`config.mk`:
```
export PLATFORM = ihp-sg13g2
export DESIGN_NAME = nand_gate_bist
export DESIGN_NICKNAME = d
export VERILOG_FILES = /design/src/rtl/nand_gate_bist.sv
export SDC_FILE = /design/constraint.sdc
export NUM_CORES = 1
export LEC_CHECK = 0
export ABC_AREA = 1
export BUFFER_PORTS_ARGS = -buffer_cell sg13g2_buf_2
export CAP_MARGIN = 20
export CORE_AREA = 25 25 88 91
export CTS_CLUSTER_SIZE = 7
export DETAILED_ROUTE_END_ITERATION = 6
export DIE_AREA = 0 0 113 116
export HOLD_SLACK_MARGIN = 0.06
export MAX_ROUTING_LAYER = Metal4
export PLACE_DENSITY = 0.57
export RECOVER_POWER = 100
export SETUP_SLACK_MARGIN = 0.5
export SLEW_MARGIN = 20
export SYNTH_ARGS = -nofsm -noshare
export SYNTH_HDL_FRONTEND = slang
export SYNTH_SLANG_ARGS = --single-unit
```
`constraint.sdc`:
```
create_clock -name clk -period 1.1 [get_ports clk]
set_clock_uncertainty 0.05 [all_clocks]
set_input_delay 0.11 -clock clk [delete_from_list [all_inputs] [get_ports clk]]
set_output_delay 0.11 -clock clk [all_outputs]
set_load 0.1 [all_outputs]
```
`src/rtl/nand_gate_bist.sv`:
```
// Exhaustive self-test of a WIDTH-input gate built only from 2-input NANDs, checked against a behavioural reference.
// Define FAULT_INJECT_EN to add inj_en/inj_mask, which corrupt gate_out so the checker's detection can be exercised.
module nand_gate_bist #(
   parameter int WIDTH = 2,
   parameter int ERR_W = 8
) (
   input  logic             clk,
   input  logic             rst_n,
   input  logic             start,
   input  logic [2:0]       mode,
`ifdef FAULT_INJECT_EN
   input  logic             inj_en,
   input  logic [WIDTH-1:0] inj_mask,
`endif
   output logic             busy,
   output logic             done,
   output logic             pass,
   output logic [WIDTH-1:0] vec,
   output logic             gate_out,
   output logic [ERR_W-1:0] err_count,
   output logic [WIDTH-1:0] first_fail
);

   typedef enum logic [1:0] {IDLE, RUN, DONE} state_t;

   localparam logic [WIDTH-1:0] VEC_LAST = '1;
   localparam logic [ERR_W-1:0] ERR_MAX  = '1;

   state_t             state_reg, state_next;
   logic [2:0]         mode_reg, mode_next;
   logic [WIDTH-1:0]   vec_reg, vec_next;
   logic [ERR_W-1:0]   err_reg, err_next;
   logic [WIDTH-1:0]   first_fail_reg, first_fail_next;
   logic               seen_reg, seen_next;

   logic               gut;
   logic               ref_bit;
   logic               mismatch;

   function automatic logic nand2(input logic a, input logic b);
      return ~(a & b);
   endfunction

   // Reduction chains: element gi holds the function of vec[gi:0]
   logic and_c [WIDTH];
   logic or_c  [WIDTH];
   logic xor_c [WIDTH];
   logic inv_v [WIDTH];

   assign and_c[0] = vec_reg[0];
   assign or_c[0]  = vec_reg[0];
   assign xor_c[0] = vec_reg[0];

   generate
      for (genvar gi = 0; gi < WIDTH; gi++) begin : g_inv
         assign inv_v[gi] = nand2(vec_reg[gi], vec_reg[gi]);
      end
      for (genvar gi = 1; gi < WIDTH; gi++) begin : g_chain
         logic and_n;
         logic xor_n;
         assign and_n     = nand2(and_c[gi-1], vec_reg[gi]);
         assign and_c[gi] = nand2(and_n, and_n);
         // a | b == nand(~a, ~b)
         assign or_c[gi]  = nand2(nand2(or_c[gi-1], or_c[gi-1]), inv_v[gi]);
         assign xor_n     = nand2(xor_c[gi-1], vec_reg[gi]);
         assign xor_c[gi] = nand2(nand2(xor_c[gi-1], xor_n), nand2(vec_reg[gi], xor_n));
      end
   endgenerate

   always_comb begin
      gut = 1'b0;
      case (mode_reg)
         3'd0:    gut = inv_v[0];
         3'd1:    gut = and_c[WIDTH-1];
         3'd2:    gut = or_c[WIDTH-1];
         3'd3:    gut = nand2(and_c[WIDTH-1], and_c[WIDTH-1]);
         3'd4:    gut = nand2(or_c[WIDTH-1], or_c[WIDTH-1]);
         3'd5:    gut = xor_c[WIDTH-1];
         3'd6:    gut = nand2(xor_c[WIDTH-1], xor_c[WIDTH-1]);
         default: gut = 1'b0;
      endcase
   end

   always_comb begin
      ref_bit = 1'b0;
      case (mode_reg)
         3'd0:    ref_bit = ~vec_reg[0];
         3'd1:    ref_bit = &vec_reg;
         3'd2:    ref_bit = |vec_reg;
         3'd3:    ref_bit = ~&vec_reg;
         3'd4:    ref_bit = ~|vec_reg;
         3'd5:    ref_bit = ^vec_reg;
         3'd6:    ref_bit = ~^vec_reg;
         default: ref_bit = 1'b0;
      endcase
   end

`ifdef FAULT_INJECT_EN
   assign gate_out = gut ^ (inj_en && ((vec_reg & inj_mask) == inj_mask));
`else
   assign gate_out = gut;
`endif

   assign mismatch = (gate_out != ref_bit);

   always_comb begin
      state_next      = state_reg;
      mode_next       = mode_reg;
      vec_next        = vec_reg;
      err_next        = err_reg;
      first_fail_next = first_fail_reg;
      seen_next       = seen_reg;
      case (state_reg)
         RUN: begin
            if (mismatch) begin
               if (err_reg != ERR_MAX) err_next = err_reg + 1'b1;
               if (!seen_reg) begin
                  seen_next       = 1'b1;
                  first_fail_next = vec_reg;
               end
            end
            if (vec_reg == VEC_LAST) state_next = DONE;
            else                     vec_next   = vec_reg + 1'b1;
         end
         default: begin
            // IDLE and DONE share acceptance; mode 7 is reserved and never starts a sweep
            if (start && (mode != 3'd7)) begin
               state_next      = RUN;
               mode_next       = mode;
               vec_next        = '0;
               err_next        = '0;
               first_fail_next = '0;
               seen_next       = 1'b0;
            end
         end
      endcase
   end

   always_ff @(posedge clk) begin
      if (!rst_n) begin
         state_reg      <= IDLE;
         mode_reg       <= '0;
         vec_reg        <= '0;
         err_reg        <= '0;
         first_fail_reg <= '0;
         seen_reg       <= 1'b0;
      end else begin
         state_reg      <= state_next;
         mode_reg       <= mode_next;
         vec_reg        <= vec_next;
         err_reg        <= err_next;
         first_fail_reg <= first_fail_next;
         seen_reg       <= seen_next;
      end
   end

   assign busy       = (state_reg == RUN);
   assign done       = (state_reg == DONE);
   assign pass       = done && (err_reg == '0);
   assign vec        = vec_reg;
   assign err_count  = err_reg;
   assign first_fail = first_fail_reg;

endmodule
```
==> impl_metrics.json, run 1 <==
{
  "syn_to_final_growth_pct": 81.3,
  "power_mw": 1.34,
  "synth.distinct_cells": 18,
  "ios": 22,
  "antenna_found_initial": 0,
  "rows": 17,
  "post_drt_wl_per_cell_um": 22.7,
  "routed_wl_um": 3380,
  "first_iter_violations": 32,
  "drive_gt1_share_pct": 45.0,
  "rsz0062_at_grt": "true",
  "avgSynthCellArea_um2": 17.5,
  "vias": 724,
  "hold_class": "primary input to flip-flop",
  "syn-instance-count": 83,
  "grt_start_max_net_pins": 9,
  "synth_area_leaders": "dfrbpq_1 57%, and3_1 9.6%, nand2_1 7.0%",
  "dieArea_mm2": 0.0131,
  "synth_top_area_share_pct": 57.2,
  "clkTransAtPathRegs_ns": 0.06,
  "endpoint_kind": "output port",
  "maxSlewHeadroom_pct": 91.3,
  "synthesis.area_mm2": 0.00146,
  "post-route-period-util_pct": 98.9,
  "ctsRootBufferMaster": "buf_2",
  "diodes": 0,
  "largest_reg_flops": 8,
  "fin_area_mm2": 0.00264,
  "tns_ns": 0,
  "hold_violations": 0,
  "critical_path_class": "flip-flop to output port",
  "cts_tree": "done",
  "antenna_left": 0,
  "worst_pin_slew_ns": 0.217,
  "dpl-instance-area_mm2": 0.00181,
  "clk_latency_ns": 0.19,
  "grt_overflow_total": 0,
  "start_kind": "flip-flop",
  "vias_per_cell": 4.86,
  "clkSinkCount": 17,
  "final_nets": 154,
  "grt_first_pass_wirelength_um": 4830,
  "drv_fanout": 0,
  "synth-warning-count": 1,
  "ir_drop_v": 0.00518,
  "fin_crit_ns": 1.09,
  "hold_buffers": 0,
  "dpl.hpwl_um": 2170,
  "dieWidth_um": 113,
  "drc": 0,
  "report.final.slew_viol_count": 0,
  "leakagePower_nw": 115,
  "grt_usage_pct": 4.84,
  "gp_congestion": 0.597,
  "yosys.area.top_type": "dfrbpq_1",
  "io_buffers": 21,
  "fmaxAchievable_mhz": 919,
  "nWellTaps": 0,
  "maxCapViolCount": 0,
  "ys_seq_area_share_pct": 57.2,
  "chipHeight_um": 116,
  "core-area_mm2": 0.00401,
  "dr.pass1.iters": 4,
  "htree_levels": 2,
  "grt_pass1_vias": 753,
  "cts_buffers": 5,
  "status": "completed",
  "setup_violations": 0,
  "required_ns": 0.94,
  "powerDensity_mw_per_mm2": 507,
  "cp_max_fo": 5,
  "crit_arrival_ns": 0.93,
  "fin_util_pct": 65.8,
  "start_util_pct": 36.3,
  "yosys_register_bits": 17,
  "clockBufferDepth": 2
}
synthesized netlist by cell type, drive strengths merged:
library cell  number
dfrbpq            17
nand2             17
and3              11
a21oi             10
inv                9
nand3              4
nor2               4
o21ai              4
buf                2
nor4               2
nand2b             1
nor3               1
tiehi              1
cell usage in the layout (no fill, tap or decap):
cell	n
inv_2	3
nor4_2	2
tiehi	17
nand2_1	13
dfrbpq_2	11
inv_1	7
and3_2	1
and3_1	10
nor3_1	1
nand2_2	4
buf_2	15
nor2_2	2
a21oi_2	8
nand2b_1	1
dfrbpq_1	6
o21ai_1	4
buf_1	15
a21oi_1	2
inv_4	2
buf_16	14
buf_8	5
nor2_1	2
nand3_1	4
power breakdown:
| part | internal (mW) | switching (mW) |
|---|---|---|
| combinational | 0.0866 | 0.135 |
| clock | 0.0986 | 0.147 |
| sequential | 0.857 | 0.0132 |
| total | 1.04 | 0.295 |
through the flow:
| stage | cells | setup WS (ns) | hold WS, ns |
|---|---|---|---|
| final | 149 | 0.0119 | 0.0832 |
| after floorplan | 99 | -0.0312 | 0.147 |
| after CTS | 141 | 0.0705 | 0.0753 |
| after global routing | 149 | -0.0620 | 0.0843 |
| after detailed placement | 122 | 0.164 | 0.230 |
| after global placement | 122 | 0.167 | 0.226 |
cell families (layout without fill, tap and decap cells):
kind of cell | count (synthesis) | after routing | share of synthesized area, %
flops | 17 | 17 | 57.2
compound gates | 14 | 14 | 10.2
other cells | 1 | 17 | 0.499
buf+inv | 11 | 61 | 5.99
simple gates | 40 | 40 | 26.1
worst max-delay path, stage by stage (launching register included):
cell	delay [ns]
dfrbpq_2	0.23
nand3_1	0.13
a21oi_1	0.13
nor2_1	0.07
nor2_2	0.07
buf_8	0.11
cell type report:
type	instances	area [µm²]
fill	201	1370
clock buffer	5	45.4
inverter	9	65.3
multi-input combinational	54	582
timing repair buffer	44	953
sequential	17	853
clock inverter	3	16.3
tie	17	123
per-layer routing:
metal / share of wire, % / up-vias / global-route usage (%) / wire (µm)
Metal4: 0 / 0 / 0 / 0
Metal2: 65 / 319 / 9.99 / 2210
Metal1: - / 405 / - / -
Metal5: 0 / - / - / 0
Metal3: 35 / 0 / 4.59 / 1170
final timing paths:
path / from / to / slack, ns / cells past startpoint
setup / recovery: vec[1] / gate_out / 0.01 / 5
hold / removal: rst_n / mode_reg[1] / 0.08 / 3
setup reg to reg: state_reg[1] / vec[1] / 0.08 / 8
hold reg to reg: err_count[1] / err_count[1] / 0.27 / 1
repair_timing:
item / in CTS / in global routing
hold endpoints to repair: 0 / 0
setup buffers: 11 / 8
pin swaps: 8 / 6
endpoints found under the setup margin: 33 / 33
gates resized for setup: 55 / 21
Note: power is estimated with default switching activity, not from simulation.
==> run 2, diff against run 1 <==
- PLACE_DENSITY: 0.57 -> 0.7
==> run 2 against run 1 <==
Compared with the run above: sequential share of layout area down 2.3 points; critical path depth grew 2; fmax increased by 3.0%; non-clock buffer count is 2 higher; power up 5.0%; combinational power up 30%.
==> impl_metrics.json, run 2 (same netlist as run 1, synthesis figures left out) <==
{
  "gp_congestion": 0.583,
  "crit_slowest_cell": "dfrbpq_2",
  "grt_overflow_total": 0,
  "ir_drop_v": 0.00306,
  "leakagePower_nw": 114,
  "required_ns": 0.94,
  "final_cell_mix": "17 x tiehi, 14 x buf_16, 13 x buf_8",
  "clkTransAtPathRegs_ns": 0.06,
  "drc": 0,
  "hold_violations": 0,
  "grt_usage_pct": 4.84,
  "diodes": 0,
  "antenna_left": 0,
  "ios": 22,
  "rsz0062_at_grt": "true",
  "start_kind": "flip-flop",
  "grt_first_pass_wirelength_um": 4820,
  "grt_pass1_vias": 732,
  "report.final.slew_viol_count": 0,
  "cts_buffers": 5,
  "max_stage_delay_ns": 0.22,
  "crit_arrival_ns": 0.90,
  "layout_commonest_cell": "tiehi",
  "vias": 773,
  "fmaxAchievable_mhz": 947,
  "final_nets": 156,
  "clk_latency_ns": 0.19,
  "maxCapViolCount": 0,
  "hold_buffers": 0,
  "rows": 17,
  "io_buffers": 21,
  "endpoint_kind": "output port",
  "htree_levels": 2,
  "dieWidth_um": 113,
  "core-area_mm2": 0.00401,
  "critical_path_class": "flip-flop to output port",
  "reg2reg_depth": 8,
  "largest_reg_flops": 8,
  "dr.pass1.iters": 4,
  "cp_num_buf_inv": 2,
  "routed_wl_um": 3710,
  "antenna_found_initial": 0,
  "path_delay_family": "flip-flops",
  "fin_util_pct": 70.1,
  "dieArea_mm2": 0.0131,
  "critical_path.cell_chain": "inv_1, a21oi_1, nand2_1, nand2_1, nor2_2, nor2_2, buf_8",
  "worst_pin_slew_ns": 0.162,
  "grt_start_max_net_pins": 9,
  "cts_tree": "done",
  "hold_class": "primary input to flip-flop",
  "first_iter_violations": 46,
  "clockBufferDepth": 2,
  "holdPathStages": 3,
  "status": "completed",
  "nWellTaps": 0,
  "maxSlewHeadroom_pct": 93.5,
  "fin_crit_ns": 1.06,
  "fin_area_mm2": 0.00281,
  "syn_to_final_growth_pct": 93.3,
  "setup_violations": 0,
  "post_drt_wl_per_cell_um": 24.6,
  "start_util_pct": 36.3,
  "powerDensity_mw_per_mm2": 499,
  "drv_fanout": 0,
  "cp_max_fo": 4,
  "dpl.hpwl_um": 2290,
  "drive_gt1_share_pct": 51.0,
  "chipHeight_um": 116,
  "ctsRootBufferMaster": "buf_2",
  "dpl-instance-area_mm2": 0.00179,
  "vias_per_cell": 5.12,
  "r2r_setup_slack_ns": 0.16,
  "post-route-period-util_pct": 96.0,
  "clkSinkCount": 17,
  "crit_cells": 7
}
run 2: layer usage:
metal | GRT usage, % | wire length, µm | up-vias
Metal1 | - | - | 409
Metal2 | 10.7 | 2310 | 337
Metal3 | 4.06 | 1210 | 27
Metal4 | 0 | 186 | 0
Metal5 | - | 0 | -
run 2: path summary, 6_finish.rpt:
path / start / endpoint
worst min register to register: state_reg[1] / state_reg[1]
worst max register to register: state_reg[1] / mode_reg[1]
worst max-delay path: mode_reg[0] / gate_out
worst min-delay path: rst_n / mode_reg[0]
run 2: through the flow:
stage	hold WS [ns]	setup TNS [ns]	worst slack, ns	instances	total power [mW]
6_report	0.0895	0	0.0439	151	1.40
3_3_place_gp	0.227	0	0.147	121	1.04
2_1_floorplan	0.147	-0.0453	-0.0312	99	1.00
4_1_cts	0.0838	0	0.0640	139	1.34
5_1_grt	0.0748	-0.101	-0.0730	151	1.46
3_5_place_dp	0.229	0	0.146	121	1.04
run 2: area by class of cell:
class | count | area, µm²
fill | 172 | 1200
inverter | 9 | 72.6
timing repair buffer | 46 | 1090
tie | 17 | 123
sequential | 17 | 846
clock inverter | 3 | 16.3
multi-input combinational | 54 | 617
clock buffer | 5 | 45.4
run 2: worst register-to-register path, stage delays in order, from the launching register on:
cell,delay [ns]
dfrbpq_2,0.21
inv_4,0.04
nand2_2,0.05
nand2_2,0.05
inv_2,0.03
nand2_2,0.14
buf_8,0.13
buf_16,0.07
a21oi_2,0.05
run 2: power by group:
group	switching (mW)	total, mW	internal, mW
Clock	0.145	0.244	0.0985
Sequential	0.0155	0.872	0.856
Combinational	0.153	0.287	0.135
Total	0.314	1.40	1.09
run 2: timing repair:
item / in CTS / in global routing
pin swaps: 6 / 9
endpoints found under the setup margin: 33 / 33
setup buffers: 10 / 12
gates resized for setup: 49 / 39
==> run 3, diff against run 2 <==
- ABC_AREA: 1 -> unset
- GPL_TIMING_DRIVEN: unset -> 0
- HOLD_SLACK_MARGIN: 0.06 -> 0.05
- PLACE_DENSITY: 0.7 -> 0.68
==> run 3 against run 2 <==
Compared with the run above: the flow now finishes with violations (negative setup slack); clock-buffer cell count is the same; worst hold slack worse by 0.024 ns; flip-flop and latch count stayed put; largest cell class unchanged; synthesized cell count decreased by 8.4%; combinational power decreased by 22%; power decreased by 5.4%; sequential share of layout area increased by 0.74 points; first-iteration DRC count rose by 8.7%; routed wire length down 5.4%.
==> impl_metrics.json, run 3 <==
{
  "violations": "negative setup slack",
  "post_drt_wl_per_cell_um": 23.9,
  "clkSinkCount": 17,
  "syn-instance-count": 76,
  "synth-warning-count": 1,
  "final_cell_mix": "17 x tiehi, 16 x buf_1, 16 x buf_16",
  "hold-path-endpoint": "mode_reg[1]",
  "start_util_pct": 34.7,
  "grt_usage_pct": 5.40,
  "cts_buffers": 5,
  "dr.pass1.iters": 4,
  "antenna_found_initial": 0,
  "synth.distinct_cells": 21,
  "endpoint_kind": "output port",
  "fin_crit_ns": 1.12,
  "htree_levels": 2,
  "powerDensity_mw_per_mm2": 488,
  "drv_fanout": 0,
  "avgSynthCellArea_um2": 18.3,
  "power_mw": 1.33,
  "chipHeight_um": 116,
  "cts_tree": "done",
  "ctsRootBufferMaster": "buf_2",
  "fin_cells": 147,
  "clkTransAtPathRegs_ns": 0.06,
  "crit_arrival_ns": 0.96,
  "gp_congestion": 0.570,
  "fmaxAchievable_mhz": 893,
  "clk_latency_ns": 0.18,
  "io_buffers": 21,
  "whs_ns": 0.0656,
  "antenna_left": 0,
  "first_iter_violations": 50,
  "maxSlewHeadroom_pct": 91.5,
  "r2r_end": "err_count[5]",
  "grt_pass1_vias": 745,
  "routed_wl_um": 3510,
  "r2r_setup_slack_ns": 0.06,
  "hp-start": "rst_n",
  "dieArea_mm2": 0.0131,
  "yosys_register_bits": 17,
  "setup_ws_ns": -0.0197,
  "report.final.slew_viol_count": 0,
  "syn_to_final_growth_pct": 95.8,
  "dpl-instance-area_mm2": 0.00179,
  "cp_max_fo": 6,
  "placedCellCount": 116,
  "grt_first_pass_wirelength_um": 5330,
  "vias_per_cell": 4.89,
  "synthesis.area_mm2": 0.00139,
  "final_nets": 152,
  "tns_ns": -0.0197,
  "yosys.area.top_type": "dfrbpq_1",
  "ios": 22,
  "maxCapViolCount": 0,
  "rsz0062_at_grt": "true",
  "hold_violations": 0,
  "fin_area_mm2": 0.00272,
  "vias": 719,
  "dpl.hpwl_um": 2050,
  "ir_drop_v": 0.00660,
  "clockBufferDepth": 2,
  "grt_start_max_net_pins": 9,
  "largest_reg_flops": 8,
  "drive_gt1_share_pct": 38.1,
  "setup_violations": 1,
  "synth.most_common_cell": "dfrbpq_1",
  "leakagePower_nw": 118,
  "reg2reg_depth": 7,
  "nWellTaps": 0,
  "layout_commonest_cell": "tiehi",
  "grt_overflow_total": 0,
  "core-area_mm2": 0.00401,
  "drc": 0,
  "diodes": 0,
  "r2r_start": "state_reg[1]",
  "hold_class": "primary input to flip-flop",
  "synthTopCellsByCount": "17 x dfrbpq_1, 10 x and2_1, 7 x a21oi_1, 7 x o21ai_1, 5 x inv_1",
  "rows": 17,
  "synth_area_leaders": "dfrbpq_1 60%, and2_1 6.5%, a21oi_1 4.6%",
  "critical_path_class": "flip-flop to output port",
  "worst_pin_slew_ns": 0.214,
  "post-route-period-util_pct": 102,
  "ys.flop_type": "dfrbpq_1",
  "holdPathStages": 3,
  "status": "complete, but fails checks",
  "required_ns": 0.94,
  "synth_top_area_share_pct": 59.9,
  "start_kind": "flip-flop",
  "ys_seq_area_share_pct": 59.9,
  "dieWidth_um": 113
}
run 3: cell types whose count changed in the layout (fill, tap and decap cells not counted), moves of 4 or more:
cell,previous run,this run
dfrbpq_1,10,14
and2_1,0,10
buf_8,13,8
and3_1,10,0
nand2_2,11,3
buf_1,12,16
dfrbpq_2,7,3
nand2_1,6,1
run 3: cells by family after synthesis:
logic type	synth area share, %
buf+inv	5.22
simple gates	22.6
compound gates	10.7
flops	59.9
xor+xnor	1.04
other cells	0.522
run 3: timing repair:
action	CTS	global route
pin swaps	9	5
setup endpoints to repair	33	33
hold buffers	0	0
gates resized for setup	71	16
setup buffers	14	9
endpoints found under the hold margin	0	0
run 3: area by class of cell:
class	instances	area (µm²)
Clock buffer	5	45.4
Sequential cell	17	838
Inverter	5	39.9
Tie cell	17	123
Buffer	3	38.1
Timing Repair Buffer	47	1080
Multi-Input combinational cell	50	537
Clock inverter	3	16.3
Fill cell	178	1290
run 3: where the power goes:
| group | switching [mW] | internal, mW |
|---|---|---|
| Sequential | 0.0105 | 0.852 |
| Combinational | 0.126 | 0.0986 |
| Clock | 0.142 | 0.0984 |
| Total | 0.278 | 1.05 |
run 3: critical path: stages (launching register included):
cell and delay, ns:
dfrbpq_2 0.20, buf_8 0.08, buf_16 0.07, xor2_1 0.10, a22oi_1 0.12, nand2_2 0.08
buf_8 0.12
run 3: worst max-delay path by stage:
stage	from	end	slack (ns)	depth (start not counted)
after floorplan	state_reg[1]	pass	-0.02	2
after global placement	state_reg[1]	err_count[7]	0.12	6
after detailed placement	state_reg[1]	err_count[3]	-0.09	7
after CTS	vec[0]	gate_out	-0.03	6
after global routing	vec[0]	gate_out	-0.08	6
final	vec[0]	gate_out	-0.02	6
run 3: per-stage QoR:
stage	worst slack, ns	utilization (%)
CTS	-0.0271	66.2
floorplan	-0.0243	-
global placement	0.118	44.1
detailed placement	-0.0917	44.7
finish	-0.0197	67.9
global route	-0.0836	67.9
run 3: layer usage:
| layer | track usage, % | wire, µm |
|---|---|---|
| Metal5 | - | 0 |
| Metal3 | 5.18 | 1300 |
| Metal4 | 0.246 | 133 |
| Metal2 | 10.8 | 2070 |
